### config.mk
export PLATFORM = ihp-sg13g2
export DESIGN_NAME = pipe_hazard_ctrl_flat
export DESIGN_NICKNAME = d
export VERILOG_FILES = /design/src/rtl/pipe_hazard_ctrl_pkg.sv /design/src/rtl/pipe_hazard_ctrl_if.sv /design/src/rtl/pipe_hazard_ctrl_hazard_cmp.sv /design/src/rtl/pipe_hazard_ctrl.sv /design/src/flat_wrapper.sv
export SDC_FILE = /design/constraint.sdc
export NUM_CORES = 1
export LEC_CHECK = 0
export ABC_AREA = 0
export ABC_CLOCK_PERIOD_IN_PS = 1710
export BUFFER_PORTS_ARGS = -buffer_cell sg13g2_buf_2
export CAP_MARGIN = 10
export CORE_ASPECT_RATIO = 0.9
export CORE_UTILIZATION = 55
export CTS_CLUSTER_DIAMETER = 150
export DETAILED_ROUTE_END_ITERATION = 16
export PLACE_DENSITY = 0.88
export SETUP_SLACK_MARGIN = 0.05
export SLEW_MARGIN = 20
export SYNTH_ARGS = -nofsm -noshare
export SYNTH_HDL_FRONTEND = slang
export SYNTH_SLANG_ARGS = --single-unit
### constraint.sdc
create_clock -name clk -period 1.71 [get_ports clk]
set_input_delay 0.342 -clock clk [delete_from_list [all_inputs] [get_ports clk]]
set_output_delay 0.342 -clock clk [all_outputs]
set_load 0.02 [all_outputs]
### src/rtl/pipe_hazard_ctrl_pkg.sv
// Shared types and constants for the 5-stage MIPS pipeline sequencing controller.
package mips_pipe_pkg;

  typedef enum logic [1:0] {
    RUN       = 2'd0,
    STALL     = 2'd1,
    STEP_WAIT = 2'd2
  } state_e;

  localparam logic [1:0] STALL_EX  = 2'd2;
  localparam logic [1:0] STALL_MEM = 2'd1;
  localparam logic [4:0] REG_ZERO  = 5'd0;

endpackage

### src/rtl/pipe_hazard_ctrl_if.sv
// Hazard-controller bundle: ID/EX/MEM register fields in, pipeline enables and counters out.
interface pipe_hazard_ctrl_if #(parameter int CNT_W = 16);
  logic [4:0]       id_rs;
  logic [4:0]       id_rt;
  logic             id_uses_rt;
  logic [4:0]       ex_wdst;
  logic             ex_RegWrite;
  logic [4:0]       mem_wdst;
  logic             mem_RegWrite;
  logic             ex_branch_taken;
  logic             step_mode;
  logic             step_btn;
  logic             cnt_clr;
  logic             pc_en;
  logic             if_id_en;
  logic             if_id_flush;
  logic             id_ex_en;
  logic [CNT_W-1:0] stall_cnt;
  logic [CNT_W-1:0] flush_cnt;

  modport master (
    output id_rs, id_rt, id_uses_rt, ex_wdst, ex_RegWrite, mem_wdst, mem_RegWrite,
           ex_branch_taken, step_mode, step_btn, cnt_clr,
    input  pc_en, if_id_en, if_id_flush, id_ex_en, stall_cnt, flush_cnt
  );

  modport slave (
    input  id_rs, id_rt, id_uses_rt, ex_wdst, ex_RegWrite, mem_wdst, mem_RegWrite,
           ex_branch_taken, step_mode, step_btn, cnt_clr,
    output pc_en, if_id_en, if_id_flush, id_ex_en, stall_cnt, flush_cnt
  );
endinterface

### src/rtl/pipe_hazard_ctrl_hazard_cmp.sv
// RAW comparator: does a downstream writer target a register the ID instruction reads?
module hazard_cmp
  import mips_pipe_pkg::*;
(
  input  logic [4:0] rs,
  input  logic [4:0] rt,
  input  logic       uses_rt,
  input  logic [4:0] wdst,
  input  logic       regwrite,
  output logic       hit
);

  // $0 is hardwired to zero, so writes to it never create a dependency.
  assign hit = regwrite && (wdst != REG_ZERO) &&
               ((wdst == rs) || (uses_rt && (wdst == rt)));

endmodule

### src/rtl/pipe_hazard_ctrl.sv
// Stall/flush/single-step sequencing for a forwarding-less 5-stage MIPS pipeline.
module pipe_hazard_ctrl
  import mips_pipe_pkg::*;
#(
  parameter int CNT_W = 16
) (
  input logic                clk,
  input logic                rst,
  pipe_hazard_ctrl_if.slave  bus
);

  localparam logic [CNT_W-1:0] CNT_MAX = {CNT_W{1'b1}};

  state_e           state, state_nx;
  logic [1:0]       rem, rem_nx;
  logic             btn_s1, btn_s2, btn_s3;
  logic             step_rise;
  logic             hit_ex, hit_mem;
  logic             eff_run;
  logic             stall_act, flush_act;
  logic [CNT_W-1:0] stall_q, flush_q;

  hazard_cmp u_cmp_ex (
    .rs(bus.id_rs), .rt(bus.id_rt), .uses_rt(bus.id_uses_rt),
    .wdst(bus.ex_wdst), .regwrite(bus.ex_RegWrite), .hit(hit_ex)
  );

  hazard_cmp u_cmp_mem (
    .rs(bus.id_rs), .rt(bus.id_rt), .uses_rt(bus.id_uses_rt),
    .wdst(bus.mem_wdst), .regwrite(bus.mem_RegWrite), .hit(hit_mem)
  );

  assign step_rise = btn_s2 & ~btn_s3;
  // STALL with nothing left behaves exactly like RUN in the same cycle.
  assign eff_run   = (state == RUN) || ((state == STALL) && (rem == 2'd0));

  always_comb begin
    bus.pc_en       = 1'b0;
    bus.if_id_en    = 1'b0;
    bus.if_id_flush = 1'b0;
    bus.id_ex_en    = 1'b0;
    state_nx        = state;
    rem_nx          = rem;
    stall_act       = 1'b0;
    flush_act       = 1'b0;
    if (rst) begin
      state_nx = RUN;
      rem_nx   = 2'd0;
    end else if (bus.ex_branch_taken) begin
      bus.pc_en       = 1'b1;
      bus.if_id_en    = 1'b1;
      bus.if_id_flush = 1'b1;
      flush_act       = 1'b1;
      rem_nx          = 2'd0;
      state_nx        = (state == STEP_WAIT) ? STEP_WAIT : RUN;
    end else if (eff_run) begin
      if (hit_ex) begin
        stall_act = 1'b1;
        state_nx  = STALL;
        rem_nx    = STALL_EX - 2'd1;
      end else if (hit_mem) begin
        stall_act = 1'b1;
        state_nx  = RUN;
        rem_nx    = STALL_MEM - 2'd1;
      end else begin
        bus.pc_en    = 1'b1;
        bus.if_id_en = 1'b1;
        bus.id_ex_en = 1'b1;
        rem_nx       = 2'd0;
        state_nx     = bus.step_mode ? STEP_WAIT : RUN;
      end
    end else begin
      case (state)
        STALL: begin
          stall_act = 1'b1;
          rem_nx    = rem - 2'd1;
        end
        STEP_WAIT: begin
          if (!bus.step_mode || step_rise) begin
            state_nx = RUN;
          end else begin
            state_nx = STEP_WAIT;
          end
        end
        default: begin
          state_nx = RUN;
          rem_nx   = 2'd0;
        end
      endcase
    end
  end

  always_ff @(posedge clk or posedge rst) begin
    if (rst) begin
      state <= RUN;
      rem   <= 2'd0;
    end else begin
      state <= state_nx;
      rem   <= rem_nx;
    end
  end

  // The step button is asynchronous: two flops to resolve metastability, one to find the edge.
  always_ff @(posedge clk or posedge rst) begin
    if (rst) begin
      btn_s1 <= 1'b0;
      btn_s2 <= 1'b0;
      btn_s3 <= 1'b0;
    end else begin
      btn_s1 <= bus.step_btn;
      btn_s2 <= btn_s1;
      btn_s3 <= btn_s2;
    end
  end

  always_ff @(posedge clk or posedge rst) begin
    if (rst) begin
      stall_q <= '0;
      flush_q <= '0;
    end else if (bus.cnt_clr) begin
      stall_q <= '0;
      flush_q <= '0;
    end else begin
      if (stall_act && (stall_q != CNT_MAX)) stall_q <= stall_q + 1'b1;
      if (flush_act && (flush_q != CNT_MAX)) flush_q <= flush_q + 1'b1;
    end
  end

  assign bus.stall_cnt = stall_q;
  assign bus.flush_cnt = flush_q;

endmodule
### src/flat_wrapper.sv
// flat-port wrapper written by rule: the top's interface ports become plain ports
module pipe_hazard_ctrl_flat import mips_pipe_pkg::*;
#(
  parameter int CNT_W = 16
)
  (clk, rst, bus_id_rs, bus_id_rt, bus_id_uses_rt, bus_ex_wdst, bus_ex_RegWrite, bus_mem_wdst, bus_mem_RegWrite, bus_ex_branch_taken, bus_step_mode, bus_step_btn, bus_cnt_clr, bus_pc_en, bus_if_id_en, bus_if_id_flush, bus_id_ex_en, bus_stall_cnt, bus_flush_cnt);
  pipe_hazard_ctrl_if #(.CNT_W(CNT_W)) bus_i ();
  input logic clk;
  input logic rst;
  input wire logic [$bits(bus_i.id_rs)-1:0] bus_id_rs;
  input wire logic [$bits(bus_i.id_rt)-1:0] bus_id_rt;
  input wire logic [$bits(bus_i.id_uses_rt)-1:0] bus_id_uses_rt;
  input wire logic [$bits(bus_i.ex_wdst)-1:0] bus_ex_wdst;
  input wire logic [$bits(bus_i.ex_RegWrite)-1:0] bus_ex_RegWrite;
  input wire logic [$bits(bus_i.mem_wdst)-1:0] bus_mem_wdst;
  input wire logic [$bits(bus_i.mem_RegWrite)-1:0] bus_mem_RegWrite;
  input wire logic [$bits(bus_i.ex_branch_taken)-1:0] bus_ex_branch_taken;
  input wire logic [$bits(bus_i.step_mode)-1:0] bus_step_mode;
  input wire logic [$bits(bus_i.step_btn)-1:0] bus_step_btn;
  input wire logic [$bits(bus_i.cnt_clr)-1:0] bus_cnt_clr;
  output wire logic [$bits(bus_i.pc_en)-1:0] bus_pc_en;
  output wire logic [$bits(bus_i.if_id_en)-1:0] bus_if_id_en;
  output wire logic [$bits(bus_i.if_id_flush)-1:0] bus_if_id_flush;
  output wire logic [$bits(bus_i.id_ex_en)-1:0] bus_id_ex_en;
  output wire logic [$bits(bus_i.stall_cnt)-1:0] bus_stall_cnt;
  output wire logic [$bits(bus_i.flush_cnt)-1:0] bus_flush_cnt;
  assign bus_i.id_rs = bus_id_rs;
  assign bus_i.id_rt = bus_id_rt;
  assign bus_i.id_uses_rt = bus_id_uses_rt;
  assign bus_i.ex_wdst = bus_ex_wdst;
  assign bus_i.ex_RegWrite = bus_ex_RegWrite;
  assign bus_i.mem_wdst = bus_mem_wdst;
  assign bus_i.mem_RegWrite = bus_mem_RegWrite;
  assign bus_i.ex_branch_taken = bus_ex_branch_taken;
  assign bus_i.step_mode = bus_step_mode;
  assign bus_i.step_btn = bus_step_btn;
  assign bus_i.cnt_clr = bus_cnt_clr;
  assign bus_pc_en = bus_i.pc_en;
  assign bus_if_id_en = bus_i.if_id_en;
  assign bus_if_id_flush = bus_i.if_id_flush;
  assign bus_id_ex_en = bus_i.id_ex_en;
  assign bus_stall_cnt = bus_i.stall_cnt;
  assign bus_flush_cnt = bus_i.flush_cnt;
  pipe_hazard_ctrl #(.CNT_W(CNT_W)) u_core (.clk(clk), .rst(rst), .bus(bus_i));
endmodule
==> impl_metrics.toml, run 1 <==
[critical_path]
critPathMaxFanout = 5
critical-path-slowest-cell = "nor4_1"
crit_arrival_ns = 1.27
cp_common_cell = "buf_2"
cp_top_family = "buffers and inverters"
crit_type = "in -> out"
worstPathRequired_ns = 1.37
crit_buf_inv = 3
endpoint_kind = "output pin"
startpoint_type = "input port"
slowest_delay_ns = 0.17
crit_path_cell_trace = "buf_2 -> xor2_1 -> nor4_1 -> a22oi_1 -> o21ai_1 -> buf_1 -> nor3_2 -> buf_2"

[yosys]
yosys-top-cells-area = "dfrbpq_1 43%, xor2_1 5.9%, o21ai_1 5.5%, nor2_1 5.4%, mux2_1 4.9%"
synth-seq-cells = 39
yosysTopAreaCell = "dfrbpq_1"
ys.flop_type = "dfrbpq_1"
synth_cells = 278
synth_nets = 307
synth.distinct_cells = 32
ys_seq_area_frac = 0.432
synth_top_area_frac = 0.432
netlist_area_um2 = 4420
synth_warnings = 1
avgSynthCellArea_um2 = 15.9

[power]
ir_worst_vdd_mv = 6.48
cellLeakagePower_uw = 0.194
power.total_uw = 1770
power_density_nw_per_um2 = 340

[clocking]
cts_resized = 0
ctsHoldBuffers = 0
cts-buffers-inserted = 9
clkSinkCount = 39
postCtsSetupBuffers = 0
root_buffer = "buf_4"
cts_tree = "built"
clk_latency_ns = 0.22
h-tree-depth = 3
path_clk_slew_ns = 0.04
cts_buffer_depth = 2

[sta]
worstMarginPinSlew_ns = 0.327
fin_ws_ns = 0.0996
fin_skew_ns = 0.00287
fmax_mhz = 621
drv_fanout = 0
rsz0062_at_grt = "no"
maxSlewViolCount = 0
finalCriticalPeriod_ns = 1.61
fin_crit_sh = 0.942
setup_viol = 0
relSlewSlack = 0.870
hold_viol = 0
setup-tns-final_ns = 0

[final_layout]
syn_to_final_growth_pct = 17.4
multi_input_area_um2 = 2290
regArea_um2 = 1910
stdcell_count = 366
drive_above_1_share = 0.232
diodes = 0
final_nets = 396
layout_common_cells = "65 x buf_2, 39 x dfrbpq_1, 33 x nor2_1"
nFillCells = 374
final_util = 0.663
final_common_cell = "buf_2"

[global_route]
track_usage = 0.0756
antenna_found_initial = 0
grt.overflow.total = 0
grt_pass1_wl_mm = 13.3
first_global_vias = 2198
grt_max_degree = 9

[die]
taps = 0
row_count = 22
initial_core_util = 0.565
num_io_pins = 65
die_h_um = 120
die_area_um2 = 15500
die_w_um = 129
core_um2 = 7820

[route]
vias = 2109
routed_wl_mm = 8.17
ant_nets = 0
via_per_inst = 5.76
wl_per_cell_um = 22.3
drtIter0Drc = 137
drtPass1Iterations = 4
drc = 0

[placement]
hpwl_mm = 6.64
gp_congestion = 0.585
dp_slack_ns = 0.117
placement.io_buffers = 64
dp_cells = 355

[hold_path]
hold_class = "reg -> reg"

[run]
maxCapViolations = 0

[run_status]
outcome = "finished, final reports clean"
[through the flow]
step / hold slack [ns] / instance area (um2)
4_1_cts: 0.197 / 5180
5_1_grt: 0.183 / 5190
3_5_place_dp: 0.186 / 5040
3_3_place_gp: 0.189 / 5040
2_1_floorplan: 0.184 / 4430
6_report: 0.196 / 5190
[logic make-up after synthesis]
family                 after synthesis  synth area share
flip-flops                          39             0.432
AND/OR/NAND/NOR                    126             0.275
AO/OA/AOI/OAI                       42            0.0903
XOR/XNOR                            31             0.102
multiplexers                        12            0.0493
buffers and inverters               28            0.0509
[final cells by class]
type,instances,share of cell area
inverter,19,0.0199
sequential,39,0.368
timing repair buffer,87,0.144
clock buffer,9,0.0252
clock inverter,1,0.00105
multi-input combinational,211,0.441
[report_power, final]
part	internal (uW)	switching, uW	total [uW]
clock network	194	185	379
logic	60.4	80.8	141
registers	1240	4.91	1240
[worst register-to-register path, stage by stage, from the launching register on]
cell and delay, ns:
dfrbpq_1 0.23, and4_1 0.26, nand4_1 0.22, nand3_1 0.10
o21ai_1 0.09, buf_1 0.13, o21ai_1 0.13, mux2_1 0.18
[path summary, 6_finish.rpt]
path                                                          start                                   to  slack [ns]  cells past startpoint
max in group asynchronous                                       rst  u_core.bus.flush_cnt[9]$_DFFE_PP0P_        0.78                      4
worst min-delay path                        u_core.btn_s1$_DFF_PP0_              u_core.btn_s2$_DFF_PP0_        0.20                      0
worst min register to register              u_core.btn_s1$_DFF_PP0_              u_core.btn_s2$_DFF_PP0_        0.20                      0
min in group asynchronous                                       rst  u_core.bus.flush_cnt[5]$_DFFE_PP0P_        0.53                      2
worst max register to register  u_core.bus.stall_cnt[1]$_DFFE_PP0P_  u_core.bus.stall_cnt[3]$_DFFE_PP0P_        0.27                      7
worst max-delay path                                 bus_ex_wdst[2]                         bus_id_ex_en         0.1                      8
[synth_stat cells, types with 9 or more instances]
cell / n
nor2b_1: 15
dfrbpq_1: 39
a21oi_1: 10
mux2_1: 12
nor3_1: 9
nor2_1: 33
inv_1: 19
o21ai_1: 27
xnor2_1: 13
xor2_1: 18
and2_1: 13
nand2_1: 10
[metal layers]
layer | routed length, um | vias to the layer above | GRT usage
Metal1 | - | 1158 | -
Metal2 | 4520 | 907 | 0.195
Metal3 | 3430 | 44 | 0.114
Metal4 | 226 | 0 | 0.00183
Metal5 | 0 | - | 0
[state kept, by name, summed over array words and instances (netlist names)]
signal,count
u_core.btn_s3,1
u_core.rem,2
u_core.bus.flush_cnt,16
u_core.btn_s2,1
u_core.state,2
u_core.btn_s1,1
u_core.bus.stall_cnt,16
No activity file was read; power rests on OpenSTA's default activity.
==> inputs of run 2 (changes only) <==
CORE_UTILIZATION = 53   (was 55)
MAX_ROUTING_LAYER = Metal4   (was unset)
PLACE_DENSITY = 0.87   (was 0.88)
RECOVER_POWER = 25   (was unset)
SYNTH_HIERARCHICAL = 1   (was unset)
==> run 2 against run 1 <==
Via count decreased by 2.8%. Clock skew increased by 0.0056 ns. Critical path type unchanged. Register-to-register slack improved by 0.10 ns. Largest cell class unchanged. Design area decreased by 3.5%. Global-route usage increased by 3.2 points. Power increased by 0.83%. Setup slack got worse by 0.080 ns. Highest routed layer unchanged. Critical path depth increased by 3.
==> impl_metrics.toml, run 2 <==
[yosys]
ys.flop_type = "dfrbpq_1"
avgSynthCellArea_um2 = 16.4
yosys-top-cells-area = "dfrbpq_1 48%, xor2_1 6.9%, nor2_1 4.9%, a21oi_1 4.1%, xnor2_1 4.0%"
synth-seq-cells = 39
synth_cells = 242
netlist_area_um2 = 3980
synth_nets = 271
yosysMostFrequentCell = "dfrbpq_1"
yosys-top-cells-count = "39 x dfrbpq_1, 27 x nor2_1, 19 x xor2_1"
synth_warnings = 6
synth.distinct_cells = 27
yosysTopAreaCell = "dfrbpq_1"
synth_top_area_frac = 0.480
ys_seq_area_frac = 0.480

[final_layout]
layout_common_cells = "61 x buf_2, 39 x dfrbpq_1, 25 x nor2_1"
multi_input_area_um2 = 2020
regArea_um2 = 1910
drive_above_1_share = 0.277
final_util = 0.695
final_nets = 366
diodes = 0
syn_to_final_growth_pct = 25.9
final_common_cell = "buf_2"
nFillCells = 344

[die]
die_w_um = 126
die_h_um = 117
die_area_um2 = 14800
num_io_pins = 65
core_um2 = 7200
initial_core_util = 0.552
taps = 0
row_count = 21

[sta]
worstMarginPinSlew_ns = 0.315
rsz0062_at_grt = "yes"
fin_ws_ns = 0.0192
setup-tns-final_ns = 0
setup_viol = 0
holdWs_ns = 0.201
maxSlewViolCount = 0
fin_skew_ns = 0.00851
finalCriticalPeriod_ns = 1.69
drv_fanout = 0
fmax_mhz = 591
fin_crit_sh = 0.989
hold_viol = 0
relSlewSlack = 0.874

[route]
via_per_inst = 6.10
metal2_length_mm = 5.04
metal3_wirelength_mm = 3.22
drtPass1Iterations = 4
ant_nets = 0
routed_wl_mm = 8.49
vias = 2049
drc = 0
drtIter0Drc = 105
wl_per_cell_um = 25.3
wl_metal4_um = 230
top_layer_used = "Metal4"

[placement]
placement.io_buffers = 64
dp_slack_ns = -0.0500
hpwl_mm = 6.58
gp_congestion = 0.585

[power]
power.total_uw = 1780
cellLeakagePower_uw = 0.169
ir_worst_vdd_mv = 5.86
power_density_nw_per_um2 = 356

[global_route]
first_global_vias = 2021
grt.overflow.total = 0
antenna_found_initial = 0
track_usage = 0.107
grt_pass1_wl_mm = 12.8
grt_max_degree = 9

[critical_path]
timing.rr.end = "u_core/bus.stall_cnt[10]$_DFFE_PP0P_"
crit_path_cell_trace = "buf_16 -> buf_1 -> xor2_1 -> nor4_2 -> nand3_1 -> a21oi_2 -> nor2_2 -> nand2_2 -> o21ai_1 -> and2_2 -> buf_8"
worstPathRequired_ns = 1.37
critical-path-slowest-cell = "nand3_1"
crit_arrival_ns = 1.35
r2r_cells = 6
startpoint_type = "input port"
r2r-start = "u_core/bus.stall_cnt[2]$_DFFE_PP0P_"
ff2ff_setup_slack_ns = 0.37
crit_type = "in -> out"
critPathMaxFanout = 3
slowest_delay_ns = 0.15
endpoint_kind = "output pin"

[run_status]
outcome = "finished, final reports clean"

[hold_path]
hold_start = "bus_step_btn"
whs_path_depth = 1
hold_class = "in -> reg"
worstHoldEndpoint = "u_core/btn_s1$_DFF_PP0_"

[clocking]
ctsHoldBuffers = 0
h-tree-depth = 3
root_buffer = "buf_4"
cts_buffer_depth = 2
clkSinkCount = 39
clk_latency_ns = 0.23
cts-buffers-inserted = 9
cts_tree = "built"
path_clk_slew_ns = 0.04

[run]
maxCapViolations = 0
run 2: cells by family after synthesis:
logic type                after synthesis  share of synthesized area
xor gates and xnor gates               30                      0.109
muxes                                   4                     0.0182
AOI/OAI and AO/OA                      32                     0.0730
and+or+nand+nor                       122                      0.297
DFF                                    39                      0.480
buffers and inverters                  15                     0.0224
run 2: timing repair:
| action | CTS | global route |
|---|---|---|
| resized for setup | 5 | 11 |
| pin swaps | 5 | 12 |
| setup endpoints to repair | 2 | 6 |
| setup buffers | 2 | 2 |
| cloned | 0 | 0 |
| hold endpoints to repair | 0 | 0 |
run 2: worst max-delay path by stage:
stage,start,end,slack [ns],depth (start not counted)
6_report,bus_mem_wdst[4],bus_pc_en,0.02,11
5_1_grt,bus_mem_wdst[4],bus_pc_en,-0.03,11
4_1_cts,bus_mem_wdst[4],bus_if_id_en,0.06,9
3_5_place_dp,bus_mem_wdst[2],u_core/bus.stall_cnt[5]$_DFFE_PP0P_,-0.05,12
3_3_place_gp,bus_ex_wdst[4],bus_pc_en,0.02,9
2_1_floorplan,bus_ex_wdst[4],bus_pc_en,0.05,8
run 2: critical path, delay by kind of cell:
kind / cells / cell delay (ns)
compound gates: 2 / 0.19
xor+xnor: 1 / 0.12
buf+inv: 3 / 0.23
simple gates: 5 / 0.47
run 2: final cells by class:
| class | count | area share |
|---|---|---|
| multi-input cells | 188 | 0.404 |
| repair buffers | 88 | 0.175 |
| flip-flops and latches | 39 | 0.382 |
| inverters | 11 | 0.0123 |
| clock buffers | 9 | 0.0261 |
| clock inverters | 1 | 0.00109 |
run 2: per-stage QoR:
stage	cell area, um2	std cells
2_1_floorplan	3980	242
6_report	5010	336
3_3_place_gp	4680	322
3_5_place_dp	4680	322
5_1_grt	5010	336
4_1_cts	4860	334
run 2: where the power goes:
part	total (uW)	internal [uW]	switching (uW)
sequential	1240	1240	3.62
combinational	146	69.5	76.6
clock	392	194	198
run 2: per-layer routing:
layer / global-route usage / up-vias
Metal5: - / -
Metal3: 0.109 / 51
Metal1: - / 1065
Metal2: 0.212 / 933
Metal4: 0 / 0
